--- src/rtl/sc_master.sv ---
// Slow-control bus master: takes one request at a time, runs the SETUP/OP/RELEASE
// ack handshake on the sc_* bus, and returns the reply (or a timeout) on rsp_*.
module sc_master #(
  parameter int unsigned TIMEOUT     = 1024,
  parameter logic [31:0] ERR_TIMEOUT = 32'hEEEE0001
) (
  input  logic        clk,
  input  logic        rst,
  input  logic        cmd_valid,
  output logic        cmd_ready,
  input  logic [15:0] cmd_port,
  input  logic [31:0] cmd_addr,
  input  logic [31:0] cmd_subaddr,
  input  logic [31:0] cmd_data,
  input  logic        cmd_wr,
  input  logic        cmd_last,
  output logic [15:0] sc_port,
  output logic [31:0] sc_addr,
  output logic [31:0] sc_subaddr,
  output logic [31:0] sc_data,
  output logic        sc_frame,
  output logic        sc_op,
  output logic        sc_wr,
  input  logic        sc_ack,
  input  logic [31:0] sc_rply_data,
  input  logic [31:0] sc_rply_error,
  output logic        rsp_valid,
  input  logic        rsp_ready,
  output logic [31:0] rsp_data,
  output logic [31:0] rsp_error,
  output logic        rsp_timeout,
  output logic        busy
);

  typedef enum logic [2:0] {IDLE, SETUP, OP, RELEASE, RESP} state_e;

  localparam logic [15:0] CNT_LAST = 16'(TIMEOUT - 1);

  state_e      state_q, state_d;
  logic [15:0] cnt_q, cnt_d;
  logic        last_q, last_d;
  logic        cmd_ready_q, cmd_ready_d;
  logic [15:0] sc_port_q, sc_port_d;
  logic [31:0] sc_addr_q, sc_addr_d;
  logic [31:0] sc_subaddr_q, sc_subaddr_d;
  logic [31:0] sc_data_q, sc_data_d;
  logic        sc_frame_q, sc_frame_d;
  logic        sc_op_q, sc_op_d;
  logic        sc_wr_q, sc_wr_d;
  logic        rsp_valid_q, rsp_valid_d;
  logic [31:0] rsp_data_q, rsp_data_d;
  logic [31:0] rsp_error_q, rsp_error_d;
  logic        rsp_timeout_q, rsp_timeout_d;
  logic        busy_q, busy_d;
  logic        waiting;
  logic        expired;

  assign waiting = (state_q == SETUP) || (state_q == OP) || (state_q == RELEASE);
  assign expired = (cnt_q == CNT_LAST);

  always_comb begin
    state_d       = state_q;
    cnt_d         = cnt_q;
    last_d        = last_q;
    cmd_ready_d   = cmd_ready_q;
    sc_port_d     = sc_port_q;
    sc_addr_d     = sc_addr_q;
    sc_subaddr_d  = sc_subaddr_q;
    sc_data_d     = sc_data_q;
    sc_frame_d    = sc_frame_q;
    sc_op_d       = sc_op_q;
    sc_wr_d       = sc_wr_q;
    rsp_valid_d   = rsp_valid_q;
    rsp_data_d    = rsp_data_q;
    rsp_error_d   = rsp_error_q;
    rsp_timeout_d = rsp_timeout_q;

    if (state_q == IDLE) begin
      if (cmd_valid) begin
        sc_port_d     = cmd_port;
        sc_addr_d     = cmd_addr;
        sc_subaddr_d  = cmd_subaddr;
        sc_data_d     = cmd_data;
        sc_wr_d       = cmd_wr;
        sc_frame_d    = 1'b1;
        last_d        = cmd_last;
        rsp_timeout_d = 1'b0;
        cnt_d         = '0;
        cmd_ready_d   = 1'b0;
        state_d       = SETUP;
      end
    end else if (waiting) begin
      // Timeout wins over a same-cycle ack so an ack racing the limit is never half-consumed.
      if (expired) begin
        rsp_data_d    = '0;
        rsp_error_d   = ERR_TIMEOUT;
        rsp_timeout_d = 1'b1;
        sc_op_d       = 1'b0;
        sc_frame_d    = 1'b0;
        rsp_valid_d   = 1'b1;
        state_d       = RESP;
      end else begin
        cnt_d = cnt_q + 16'd1;
        if (state_q == SETUP && !sc_ack) begin
          sc_op_d = 1'b1;
          cnt_d   = '0;
          state_d = OP;
        end else if (state_q == OP && sc_ack) begin
          rsp_data_d  = sc_rply_data;
          rsp_error_d = sc_rply_error;
          sc_op_d     = 1'b0;
          cnt_d       = '0;
          state_d     = RELEASE;
        end else if (state_q == RELEASE && !sc_ack) begin
          rsp_valid_d = 1'b1;
          state_d     = RESP;
        end
      end
    end else if (state_q == RESP) begin
      if (rsp_ready) begin
        rsp_valid_d = 1'b0;
        if (last_q) sc_frame_d = 1'b0;
        cmd_ready_d = 1'b1;
        state_d     = IDLE;
      end
    end else begin
      state_d = IDLE;
    end

    busy_d = (state_d != IDLE) || sc_frame_d;
  end

  always_ff @(posedge clk) begin
    if (rst) begin
      state_q       <= IDLE;
      cnt_q         <= '0;
      last_q        <= 1'b0;
      cmd_ready_q   <= 1'b1;
      sc_port_q     <= '0;
      sc_addr_q     <= '0;
      sc_subaddr_q  <= '0;
      sc_data_q     <= '0;
      sc_frame_q    <= 1'b0;
      sc_op_q       <= 1'b0;
      sc_wr_q       <= 1'b0;
      rsp_valid_q   <= 1'b0;
      rsp_data_q    <= '0;
      rsp_error_q   <= '0;
      rsp_timeout_q <= 1'b0;
      busy_q        <= 1'b0;
    end else begin
      state_q       <= state_d;
      cnt_q         <= cnt_d;
      last_q        <= last_d;
      cmd_ready_q   <= cmd_ready_d;
      sc_port_q     <= sc_port_d;
      sc_addr_q     <= sc_addr_d;
      sc_subaddr_q  <= sc_subaddr_d;
      sc_data_q     <= sc_data_d;
      sc_frame_q    <= sc_frame_d;
      sc_op_q       <= sc_op_d;
      sc_wr_q       <= sc_wr_d;
      rsp_valid_q   <= rsp_valid_d;
      rsp_data_q    <= rsp_data_d;
      rsp_error_q   <= rsp_error_d;
      rsp_timeout_q <= rsp_timeout_d;
      busy_q        <= busy_d;
    end
  end

  assign cmd_ready   = cmd_ready_q;
  assign sc_port     = sc_port_q;
  assign sc_addr     = sc_addr_q;
  assign sc_subaddr  = sc_subaddr_q;
  assign sc_data     = sc_data_q;
  assign sc_frame    = sc_frame_q;
  assign sc_op       = sc_op_q;
  assign sc_wr       = sc_wr_q;
  assign rsp_valid   = rsp_valid_q;
  assign rsp_data    = rsp_data_q;
  assign rsp_error   = rsp_error_q;
  assign rsp_timeout = rsp_timeout_q;
  assign busy        = busy_q;

endmodule

--- config.mk ---
export PLATFORM = ihp-sg13g2
export DESIGN_NAME = sc_master
export DESIGN_NICKNAME = d
export VERILOG_FILES = /design/src/rtl/sc_master.sv
export SDC_FILE = /design/constraint.sdc
export NUM_CORES = 1
export LEC_CHECK = 0
export ABC_CLOCK_PERIOD_IN_PS = 1170
export BUFFER_PORTS_ARGS = -buffer_cell sg13g2_buf_2
export CORE_UTILIZATION = 45
export DETAILED_ROUTE_END_ITERATION = 10
export GPL_TIMING_DRIVEN = 0
export PLACE_DENSITY = 0.75
export SETUP_SLACK_MARGIN = 0.2
export SLEW_MARGIN = 15
export SYNTH_ARGS = -nofsm -noshare
export SYNTH_HDL_FRONTEND = slang
export SYNTH_SLANG_ARGS = --single-unit
--- constraint.sdc ---
create_clock -name clk -period 1.17 [get_ports clk]
set_input_delay 0.234 -clock clk [delete_from_list [all_inputs] [get_ports clk]]
set_output_delay 0.234 -clock clk [all_outputs]
set_load 0.01 [all_outputs]
==> metrics list, run 1 <==
- Htree depth: 2
- Setup Crit Path Kind: reg2reg
- Among cell families on the critical path, the largest total delay comes from buffers and inverters.
- TAP cells: 0
- Die height: about 220 microns
- Hold Worst Slack: 0.0968 ns
- Headroom to the max-slew limit came out at 0.881.
- Gate count of the mapped netlist: 949
* Number of vias after detailed routing: 9257
- Dividing the detail-routed wire length by the instance count gives 30.0 microns.
* Placed inst area: ~22000 sq um
- The number of max-fanout violations in the final report is 0.
* Placer's final routability congestion estimate: 0.573
- Data on the critical path arrives at its endpoint at 1.68 ns.
- The root buffer cell chosen for the clock tree is buf_8.
- Number of placement rows: 49
- Worst endpoint required time: roughly 1.4 ns
* Share of cells above drive strength 1: 0.527
- Standby leakage power: 734 nW
- YS warnings: 1
* Non-Filler Cell Area, Final: around 28000 sq um
* NetSw: between 3 and 4 mW
- Average cell area after synthesis: 17.1 sq um
- Detailed-routed wire length on Metal4: 2330 microns
* Routed Metal3 length: 20100 microns
- Power per cell area: 644 nW/um^2
- Number of distinct library cells after synthesis: 35
- Measured slew at the worst slew-check pin: 0.299 ns
* Clock latency of the later-clocked register in the worst-skew pair: approximately 0.31 ns
- CTS tree: built
- No sink is reached through more buffers than the 3 on the longest clock path.
- Of the total power, the share spent switching nets is 0.179.
* Die width: 225 microns
- The number of pins exceeding their max-slew limit in the final report is 0.
* Num ports: roughly 370
- TritonRoute pass-1 iters: 4
- The initial utilization of the core area, before any placement, comes to 0.462.
- The cell area that synthesis handed to floorplanning was 16200 sq um.
- For this design, the slowest cell found on the critical path is dfrbpq_2.
- Routed signal wires occupy layers up through Metal5.
- Time the worst path needs with I/O delays and setup: 1.51 ns
- Final layout net count: 1886
- Vias per cell: 5.43
* Tot GR Track Use: 0.121
* WL final: 51000 microns
- In this run, the number of DRC markers left after iteration 0 of detailed routing was 552.
- The number of antenna diodes in the final layout is 0.
- Of all nets on the critical path, the largest fanout is 8.
* Layout area overhead: 74.1%
- Register-to-register setup slack: -0.34 ns
- Remaining routing DRC violations: 0
- DP Wirelength: about 35000 microns
- Commonest cells after routing, fill and taps aside: buf_2 (382), nand2_2 (213), tiehi (203)
- Fmax: ~660 MHz
- Post-DRT Antenna Nets: 0
- Total chip power: 18.2 mW
- Violated checks: negative setup slack
- Metal2 layer wirelength in the final routing: 28600 microns
* Status: finished with violations
- Proportion of power drawn by the clock network: 0.329
* Maximum number of pins on one net before global-route repair: 9
- Clock tree synthesis found a total of 203 sinks.
- The path class of the tightest hold or removal check is in2reg.
* Antenna violations before repair: 0
- Of the synthesized area, sequential elements account for 0.613.
- Sequential cell fraction of total power: 0.542
* Reg clk slew, reported paths: 0.03 ns
- Inserted Clock Buffers: 31
* Ordered list of cells on the worst path: buf_8 -> nand3_1 -> nor3_2 -> buf_8 -> buf_16 -> buf_1 -> buf_8 -> a21oi_2 -> nor2_2 -> buf_8 -> buf_16 -> o21ai_1 -> a21oi_2
* Setup repair after global routing missed its margin: yes
- Crit end category: flop
- Share of the clock period used by the worst path after layout: 1.29
- Counting flops and latches in the post-synthesis netlist gives about 200.
- Most common cell after layout, fill and taps aside: buf_2
- IO Port Bufs: 364
- Among the stages of the critical path, the cell type that occurs most often is buf_8.
* Peak supply drop: 11900 uV
* First-pass GRT wire length: 69900 microns
- The critical path contains buffers and inverters numbering 7 combined.
- Between clock sinks in the finished design, the worst skew comes to between 0.008 and 0.009 ns.
- Setup Viol. Count Final: 200
- The floorplan step defined a die boundary enclosing 50600 sq um.
- The worst setup path is launched from a flop.
- The largest single stage delay on the critical path is 0.19 ns.
* Cell-internal power: 14.9 mW
- The final count of hold timing violations was 0.
- Placeable core region: roughly 35000 sq um
- Number of maximum-capacitance violations: 0
- Summed over all layers, the global routing overflow is 0.
- Via count of the first global-routing pass: a little over 9000
* Comb power frac: 0.130
* Worst-case setup margin in the final layout: -0.338 ns
[tightest hold or removal path, cell delays in order]
cell and delay [ns]:
buf_2 0.06, inv_1 0.03, o21ai_1 0.05
[synth_stat cells]
library cell / number / area (sq um)
nor3_1: 2 / 18.1
or2_1: 2 / 18.1
nand4_1: 9 / 98.0
nor4_1: 2 / 21.8
nand3_1: 5 / 45.4
buf_1: 38 / 276
xnor2_1: 1 / 14.5
o21ai_1: 73 / 662
buf_2: 11 / 99.8
nand2b_1: 6 / 54.4
a22oi_1: 2 / 21.7
a21oi_1: 134 / 1220
nor2_1: 18 / 131
nand2_1: 288 / 2090
nand2_2: 1 / 10.9
or4_2: 2 / 32.7
or4_1: 2 / 29.0
and2_1: 3 / 27.2
nor4_2: 2 / 43.5
nor2_2: 2 / 21.8
buf_4: 4 / 58.1
a21o_1: 1 / 12.7
buf_8: 13 / 307
nor2b_1: 9 / 81.6
inv_2: 1 / 7.26
and3_1: 2 / 25.4
a221oi_1: 15 / 218
a21oi_2: 5 / 72.6
tiehi: 1 / 7.26
nor3_2: 3 / 49.0
or2_2: 1 / 10.9
nand3b_1: 3 / 38.1
inv_1: 84 / 457
or3_1: 1 / 12.7
dfrbpq_1: 203 / 9940
[final cells by class]
cell class	instances	area, sq um
inverter	85	470
buffer	66	1840
clock buffer	34	1430
fill	1290	6860
tie	203	1470
sequential	203	9960
timing repair buffer	519	6600
multi-input combinational	594	6470
[kinds of logic after synthesis]
| kind of cell | after synthesis | share of synthesized area |
|---|---|---|
| XOR/XNOR | 1 | 0.000894 |
| flip-flops | 203 | 0.613 |
| buffers and inverters | 151 | 0.0742 |
| other | 1 | 0.000447 |
| AO/OA/AOI/OAI | 230 | 0.136 |
| AND/OR/NAND/NOR | 363 | 0.176 |
[final timing paths]
kind	start	depth (start not counted)	to
setup / recovery	cnt_q[0]	13	cnt_q[1]
hold / removal	sc_rply_data[22]	3	rsp_data[22]
setup reg to reg	cnt_q[0]	13	cnt_q[1]
hold reg to reg	rsp_data[22]	2	rsp_data[22]
[per-layer routing]
layer / global-route usage / up-vias
Metal1: - / 4579
Metal4: 0.00708 / 2
Metal2: 0.319 / 4363
Metal5: 0 / -
Metal3: 0.176 / 313
[power groups by stage]
stage / clock network [mW] / registers [mW] / logic [mW]
after floorplan: 0 / 9.95 / 0.560
after global placement: 0 / 9.89 / 1.20
after detailed placement: 0 / 9.90 / 1.28
after CTS: 5.98 / 9.84 / 1.98
after global routing: 6.24 / 9.87 / 2.50
final: 5.98 / 9.86 / 2.36
[stage by stage]
step | cells | worst slack (ns) | utilization | TNS (ns)
3_3_place_gp | 1515 | -0.302 | 0.605 | -19.96
5_1_grt | 1704 | -0.420 | 0.805 | -49.74
3_5_place_dp | 1575 | -0.758 | 0.618 | -98.88
2_1_floorplan | 1151 | -0.0360 | - | -1.17
6_report | 1704 | -0.338 | 0.805 | -33.59
4_1_cts | 1678 | -0.260 | 0.758 | -21.58
[state kept, by name, indices dropped and copies added (netlist names)]
signal	count
sc_subaddr	32
sc_data	32
sc_addr	32
sc_port	16
busy	1
state_q	3
rsp_data	32
rsp_valid	1
sc_frame	1
last_q	1
cnt_q	16
cmd_ready	1
rsp_timeout	1
sc_op	1
sc_wr	1
rsp_error	32
[what timing repair did]
item	in CTS	in global routing
hold endpoints to repair	0	0
pin swaps	140	72
setup buffers	69	26
setup endpoints to repair	203	203
resized for setup	413	210
hold buffers	0	0
Power figures use the tool's default switching activity.
==> run 2: changes to the inputs <==
Settings changed: ABC_CLOCK_PERIOD_IN_PS 1170 to 1900, CORE_UTILIZATION 45 to 50, PLACE_DENSITY 0.75 to 0.82.
Clock period 1.17 ns to 1.9 ns, I/O delays scaled along.
==> run 2 against run 1 <==
Against the previous run: the run now ends clean; flip-flop and latch count stayed put; critical path depth down 1; sequential share of layout area grew 8.1 points.
==> metrics list, run 2 (synthesized netlist as in run 1, its figures left out) <==
- The delay of the slowest cell on the worst path came to 0.19 ns (about the same).
- The total power density per cell area came to 456 nW/um^2 (was 644 nW/um^2).
* Global Route Metal4 Usage: 0.000571 (was 0.00708)
- The final hold slack came to 0.248 ns (was 0.0968 ns).
- The initial antenna violation count came to 0 (unchanged).
- The fraction of Metal3 tracks used by global routing is 0.191 (was 0.176).
- The final count of hold timing violations came to 0 (unchanged).
- Metal2 layer wirelength in the final routing: 20800 microns (was 28600 microns)
- Htree depth: 2 (unchanged)
- # hold bufs at CTS: 0 (unchanged)
* Post-DRT Antenna Nets: 0 (unchanged)
* CTS tree: built (unchanged)
- Most utilized layer in the global route result: Metal2 (unchanged)
- The worst endpoint required time was 2.07 ns (was 1.35 ns).
- Data arrival, critical path: 1.79 ns (was 1.68 ns)
- Ordered list of cells on the worst path: buf_8 -> nand3_1 -> nor3_2 -> buf_8 -> buf_2 -> a21o_1 -> a21oi_1 -> buf_2 -> buf_2 -> buf_1 -> nand2_1 -> o21ai_1 (was buf_8 -> nand3_1 -> nor3_2 -> buf_8 -> buf_16 -> buf_1 -> buf_8 -> a21oi_2 -> nor2_2 -> buf_8 -> buf_16 -> o21ai_1 -> a21oi_2)
- Cell count after placement: 1575 (unchanged)
- The core region area came to 31900 sq um (was 35100 sq um).
- The number of logic stages on the critical path including buffering is 12 (was 13).
* Worst slack, placed: 0.0284 ns (was -0.758 ns)
- The number of buffers and inverters on the critical path was 6 (was 7).
* Iteration-0 DRC Markers: 399 (was 552)
- Setup Viol. Count Final: 0 (was 200)
- Clock latency of the later-clocked register in the worst-skew pair: 0.30 ns (was 0.31 ns)
- The DRC violation count after routing is 0 (unchanged).
- The first-pass iteration count of the detailed router is 4 (unchanged).
* ANT cells: 0 (unchanged)
* Max Buffers Root-to-Sink: 3 (unchanged)
- The number of vias after detailed routing was 8281 (was 9257).
* Setup TNS: 0 ns (was -33.59 ns)
* TAP cells: 0 (unchanged)
* Worst hold path type: in2reg (unchanged)
- The final critical-path setup slack is 0.283 ns (was -0.338 ns).
- WL final: 41900 microns (was 51000 microns)
- Commonest cells after routing, fill and taps aside: buf_2 (390), nand2_1 (287), dfrbpq_1 (203), tiehi (203), a21oi_1 (134) (was buf_2 (382), nand2_2 (213), tiehi (203))
- The startpoint-to-endpoint class of the critical path is reg2reg (unchanged).
- The die boundary width was 215 microns (was 225 microns).
- Time the worst path needs with I/O delays and setup: 1.62 ns (was 1.51 ns)
- The family with the most delay on the worst path is buffers and inverters (unchanged).
- The post-route clock skew came to 0.00926 ns (was 0.00815 ns).
- The total length of routed Metal4 wires was 1300 microns (was 2330 microns).
* DP Wirelength: 34200 microns (was 35400 microns)
- The largest net degree at the start of global routing came to 9 (unchanged).
- The sort of element at the start of the critical path is a flop (unchanged).
- The area of the die is 46300 sq um (was 50600 sq um).
- The reported leakage power was 722 nW (was 734 nW).
- The nature of the critical path endpoint was a flop (unchanged).
- The source of the worst hold timing path was cmd_addr[22] (was sc_rply_data[22]).
- Setup repair after global routing missed its margin: yes (unchanged).
- The global-route wire length before repair came to 60400 microns (was 69900 microns).
* Num Clock Sinks: 203 (unchanged)
- Reg clk slew, reported paths: 0.03 ns (about the same)
- Initial core utilization: 0.509 (was 0.462)
- The post-detailed-route via-to-cell ratio is 5.13 (was 5.43).
- The most frequent standard cell in the layout excluding fill and tap cells was buf_2 (unchanged).
- Die height: 215 microns (was 225 microns)
* Layout area overhead: 41.3% (was 74.1%)
- The summed area of non-filler cells in the final layout came to 22900 sq um (was 28300 sq um).
- Num ports: 366 (unchanged)
- The number of port buffers came to 364 (unchanged).
- The number of global-route vias before repair came to 8333 (was 9128).
- The worst vdd rail ir drop came to 10500 uV (was 11900 uV).
- Routed Metal3 length: 19800 microns (was 20100 microns)
* Average wire length per cell after detail routing: 26.0 microns (was 30.0 microns)
- The worst hold path cell count was 3 (unchanged).
- Final layout net count: 1795 (was 1886)
- The total grt overflow was 0 (unchanged).
* Number of placement rows: 47 (was 49)
* Inserted Clock Buffers: 31 (unchanged)
- The pin slew with the least headroom to its limit came to 0.273 ns (was 0.299 ns).
- The number of max-fanout violations in the final report came to 0 (unchanged).
* Metal2 usage in global routing: 0.272 (was 0.319)
- The standard cell with the maximum stage delay on the critical path is dfrbpq_1 (was dfrbpq_2).
- Cell seen most often among critical-path stages: buf_2 (was buf_8)
- The startpoint of the most critical setup path was cnt_q[0] (unchanged).
- Worst reg-to-reg path cell count: 12 (was 13)
* Fmax: 618 MHz (was 663 MHz)
- Status: completed (was finished with violations)
- The final critical-path share of the clock period came to 0.851 (was 1.29).
- Share of cells above drive strength 1: 0.286 (was 0.527)
* Start of the worst register-to-register path: cnt_q[0] (unchanged)
* Placed inst area: 21400 sq um (was 21700 sq um)
- The post-route non-filler standard cell count was 1613 (was 1704).
- Number of maximum-capacitance violations: 0 (unchanged)
* Clock root cell: buf_8 (unchanged)
* Tot GR Track Use: 0.114 (was 0.121)
- The maximum net fanout on the critical path came to 8 (unchanged).
- Fillcell total: 1445 (was 1290)
* Slew headroom: 0.891 (was 0.881)
- Total count of max-transition violations in the final report: 0 (unchanged)
- Placer's final routability congestion estimate: 0.616 (was 0.573)
-- run 2: changes by cell type in the layout (fill, tap and decap cells not counted), moves of 2 or more --
cell and delta:
nand2_1 +211, nand2_2 -211, a21oi_1 +111, a21oi_2 -111
buf_16 -67, buf_8 -44, buf_1 +9, dfrbpq_1 +9
dfrbpq_2 -9, buf_2 +8, buf_4 +3, nor2_1 +2
nor2_2 -2
-- run 2: metal layers --
metal,vias to the layer above,share of wire
Metal1,4370,-
Metal4,0,0.031
Metal3,180,0.47
Metal5,-,0
Metal2,3731,0.50
-- run 2: final timing paths --
kind                       end  slack [ns]
setup / recovery  rsp_data[24]        0.28
hold / removal     sc_addr[22]        0.25
setup reg to reg  rsp_data[24]        0.28
hold reg to reg   rsp_data[21]        0.28
-- run 2: cell type report --
cell class              instances  area [sq um]  area share
flip-flops and latches        203          9940       0.433
multi-input cells             594          5080       0.221
repair buffers                428          3810       0.166
tie cells                     203          1470      0.0642
clock buffers                  34          1430      0.0625
plain buffers                  66           740      0.0323
inverters                      85           464      0.0202
-- run 2: repair_timing --
action,4_1_cts,5_1_grt
setup endpoints to repair,80,92
pin swaps,1,2
setup buffers,2,2
hold endpoints to repair,0,0
gates resized for setup,11,9
-- run 2: metrics by stage --
step	total power, mW	utilization
finish	10.5	0.719
global route	10.7	0.719
CTS	10.5	0.718
detailed placement	6.85	0.672
global placement	6.78	0.658
floorplan	6.44	-
-- run 2: tightest hold or removal path: cells and delay by family --
kind,cells,cell delay [ns]
simple gates,1,0.03
compound gates,1,0.05
buf+inv,1,0.06
-- run 2: power breakdown --
| group | internal (mW) | switching [mW] |
|---|---|---|
| logic | 0.323 | 0.443 |
| registers | 6.00 | 0.0544 |
| clock network | 2.40 | 1.24 |
| total | 8.72 | 1.74 |
==> run 3: changes to the inputs <==
Settings changed: PLACE_DENSITY 0.82 to 0.78.
==> run 3 against run 2 <==
Against the previous run: setup slack improved by 0.039 ns; sequential share of layout area barely moved; clock power about the same; die area unchanged; combinational power is 0.7% higher; flip-flop and latch count unchanged; utilization about the same; critical path type unchanged; non-clock buffer count up 2; first-iteration DRC count grew 4.0%; cell count is 0.12% higher; register-to-register slack improved by 0.04 ns.
==> metrics list, run 3 (synthesized netlist as in run 1, its figures left out) <==
- The core region area was 31900 sq um (unchanged).
- The number of antenna repair diodes came to 0 (unchanged).
- Routed Metal3 length: 20000 microns (was 19800 microns)
- WL final: 41900 microns (about the same)
- Number of vias after detailed routing: 8178 (was 8281)
- The tap cell count is 0 (unchanged).
- Fmax: 634 MHz (was 618 MHz)
- The share of power burned in registers is 0.579 (about the same).
* Cell-internal power: 8.72 mW (about the same)
- The path class of the lowest-slack min-delay path was in2reg (unchanged).
- Placer's final routability congestion estimate: 0.606 (was 0.616)
- The final critical-path setup slack came to 0.322 ns (was 0.283 ns).
- The detailed placer's ending HPWL was 34900 microns (was 34200 microns).
- Time the worst path needs with I/O delays and setup: 1.58 ns (was 1.62 ns)
- Peak supply drop: 8340 uV (was 10500 uV)
- Commonest cells after routing, fill and taps aside: buf_2 (391), nand2_1 (287), dfrbpq_1 (203), tiehi (203), a21oi_1 (134) (was buf_2 (390), nand2_1 (287), dfrbpq_1 (203), tiehi (203), a21oi_1 (134))
- The number of port buffers came to 364 (unchanged).
- Data arrival, critical path: 1.75 ns (was 1.79 ns)
- Sum of buffers and inverters on the critical path: 6 (unchanged)
* Proportion of power drawn by the clock network: 0.347 (was 0.348)
- NetSw: 1.73 mW (was 1.74 mW)
- Final layout net count: 1797 (was 1795)
* Status: completed (unchanged)
* Cell at the slowest stage of the critical path: dfrbpq_1 (unchanged)
* Origin of the worst min-delay path: cmd_subaddr[0] (was cmd_addr[22])
* Clock root cell: buf_8 (unchanged)
- The first-pass iteration count of the detailed router is 5 (was 4).
- The worst flop-to-flop path startpoint was cnt_q[0] (unchanged).
- The cell occurring most often along the worst timing path is buf_8 (was buf_2).
- The insertion delay of the later-clocked pin in the worst-skew pair is 0.30 ns (about the same).
- The die boundary height was 215 microns (unchanged).
* Layout area overhead: 41.4% (was 41.3%)
- Die ar.: 46300 sq um (unchanged)
- Setup Crit Path Kind: reg2reg (unchanged)
- Tot GR Track Use: 0.116 (was 0.114)
- The post-placement setup slack is 0.0520 ns (was 0.0284 ns).
- The number of pins exceeding their max-slew limit in the final report was 0 (unchanged).
* Most common cell after layout, fill and taps aside: buf_2 (unchanged)
* Setup Viol. Count Final: 0 (unchanged)
- Num ports: 366 (unchanged)
- Standby leakage power: 712 nW (was 722 nW)
* Critical path fanouts, max: 8 (unchanged)
* Maximum number of pins on one net before global-route repair: 9 (unchanged)
* Number of placement rows: 47 (unchanged)
- The initial antenna violation count was 0 (unchanged).
* Worst reg-to-reg path cell count: 12 (unchanged)
* Share of cells above drive strength 1: 0.286 (about the same)
- The total negative setup slack was 0 ns (unchanged).
* End point of the worst hold path: sc_subaddr[0] (was sc_addr[22])
- The total power density per cell area was 455 nW/um^2 (was 456 nW/um^2).
* Hold Worst Slack: 0.249 ns (was 0.248 ns)
- The total length of routed Metal4 wires is 1070 microns (was 1300 microns).
* Maximum single-stage delay on the critical path: 0.19 ns (about the same)
- Kind of start point of the critical path: flop (unchanged)
- Inserted Clock Buffers: 31 (unchanged)
- The reg-to-reg critical path endpoint is rsp_data[26] (was rsp_data[24]).
- Measured slew at the worst slew-check pin: 0.250 ns (was 0.273 ns)
- The TritonCTS clock tree is built (unchanged).
* Number of maximum-capacitance violations: 0 (unchanged)
* Num Clock Sinks: 203 (unchanged)
* Worst Hold Path Cells: 3 (unchanged)
* Metal2 layer wirelength in the final routing: 20800 microns (about the same)
- # hold bufs at CTS: 0 (unchanged)
- The part of the total power dissipated in combinational logic was 0.074 (was 0.073).
* Slew headroom: 0.900 (was 0.891)
- Worst endpoint required time: 2.07 ns (about the same)
- Via count of the first global-routing pass: 8540 (was 8333)
- Average wire length per cell after detail routing: 25.9 microns (was 26.0 microns)
* Die width: 215 microns (unchanged)
- The post-route clock skew came to 0.0126 ns (was 0.00926 ns).
- The nature of the critical path endpoint is a flop (unchanged).
- The residual antenna-violating net count after detailed routing was 0 (unchanged).
- Number of max-fanout violations in the final report: 0 (unchanged)
- Htree depth: 2 (unchanged)
* Switching Share: 0.166 (about the same)
- The post-detailed-route via-to-cell ratio was 5.06 (was 5.13).
- Max Buffers Root-to-Sink: 3 (unchanged)
- The minimum setup slack among reg-to-reg paths came to 0.32 ns (was 0.28 ns).
* First-pass GRT wire length: 61100 microns (was 60400 microns)
* Reg clk slew, reported paths: 0.03 ns (about the same)
- Setup repair after global routing missed its margin: no (was yes)
* Hold violation count in the final report: 0 (unchanged)
- The family with the most delay on the worst path is buffers and inverters (unchanged).
- Remaining routing DRC violations: 0 (unchanged)
* Ordered list of cells on the worst path: buf_8 -> nand3_1 -> nor3_2 -> buf_8 -> buf_2 -> and2_1 -> nor3_2 -> nand2_1 -> buf_4 -> buf_8 -> buf_2 -> o21ai_1 (was buf_8 -> nand3_1 -> nor3_2 -> buf_8 -> buf_2 -> a21o_1 -> a21oi_1 -> buf_2 -> buf_2 -> buf_1 -> nand2_1 -> o21ai_1)
- The total grt overflow came to 0 (unchanged).
- Share of the clock period used by the worst path after layout: 0.831 (was 0.851)
- Iteration-0 DRC Markers: 415 (was 399)
- The starting utilization of the core area is 0.509 (unchanged).
run 3: cell types whose count changed in the layout (fill, tap and decap cells not counted):
| cell | previous run | this run |
|---|---|---|
| nor2b_2 | 0 | 1 |
| buf_1 | 85 | 87 |
| buf_4 | 6 | 5 |
| buf_2 | 390 | 391 |
| nor2b_1 | 9 | 8 |
run 3: worst max path at each step:
stage,end,start,slack (ns),cells after the start
finish,rsp_data[26],cnt_q[0],0.32,12
global route,sc_data[5],state_q[2],0.20,12
CTS,rsp_data[18],cnt_q[0],0.21,12
detailed placement,sc_data[5],state_q[2],0.05,12
global placement,cnt_q[5],sc_ack,0.38,7
floorplan,cnt_q[5],cnt_q[10],0.66,7
run 3: through the flow:
stage	power, mW	cell area (sq um)	utilization	std cells
after floorplan	6.44	17700	-	1151
after global placement	6.79	21000	0.658	1515
after detailed placement	6.85	21400	0.672	1575
after CTS	10.5	22900	0.718	1612
after global routing	10.7	23000	0.720	1615
final	10.5	23000	0.720	1615
run 3: what timing repair did:
action,4_1_cts,5_1_grt
setup endpoints to repair,82,104
pin swaps,2,1
setup buffers,3,3
gates resized for setup,9,11
endpoints found under the hold margin,0,0
run 3: layout make-up:
| cell class | count | area (sq um) |
|---|---|---|
| clock buffer | 34 | 1430 |
| buffer | 66 | 740 |
| multi-input combinational | 594 | 5080 |
| tie | 203 | 1470 |
| inverter | 85 | 464 |
| fill | 1483 | 8940 |
| sequential | 203 | 9940 |
| timing repair buffer | 430 | 3820 |
run 3: power by group through the flow:
stage          registers [mW]  clock network (mW)  logic [mW]
2_1_floorplan            6.13                   0       0.312
3_3_place_gp             6.09                   0       0.699
3_5_place_dp             6.10                   0       0.752
4_1_cts                  6.05                3.66       0.760
5_1_grt                  6.06                3.81       0.853
6_report                 6.05                3.63       0.771
run 3: layer usage:
metal,up-vias,share of wire,track usage
Metal2,3659,0.50,0.270
Metal5,-,0,0
Metal1,4373,-,-
Metal4,0,0.026,0.00238
Metal3,146,0.48,0.197
run 3: worst min-delay path: stages:
cell     delay [ns]
buf_2          0.06
nand2_1        0.03
a21oi_1        0.05
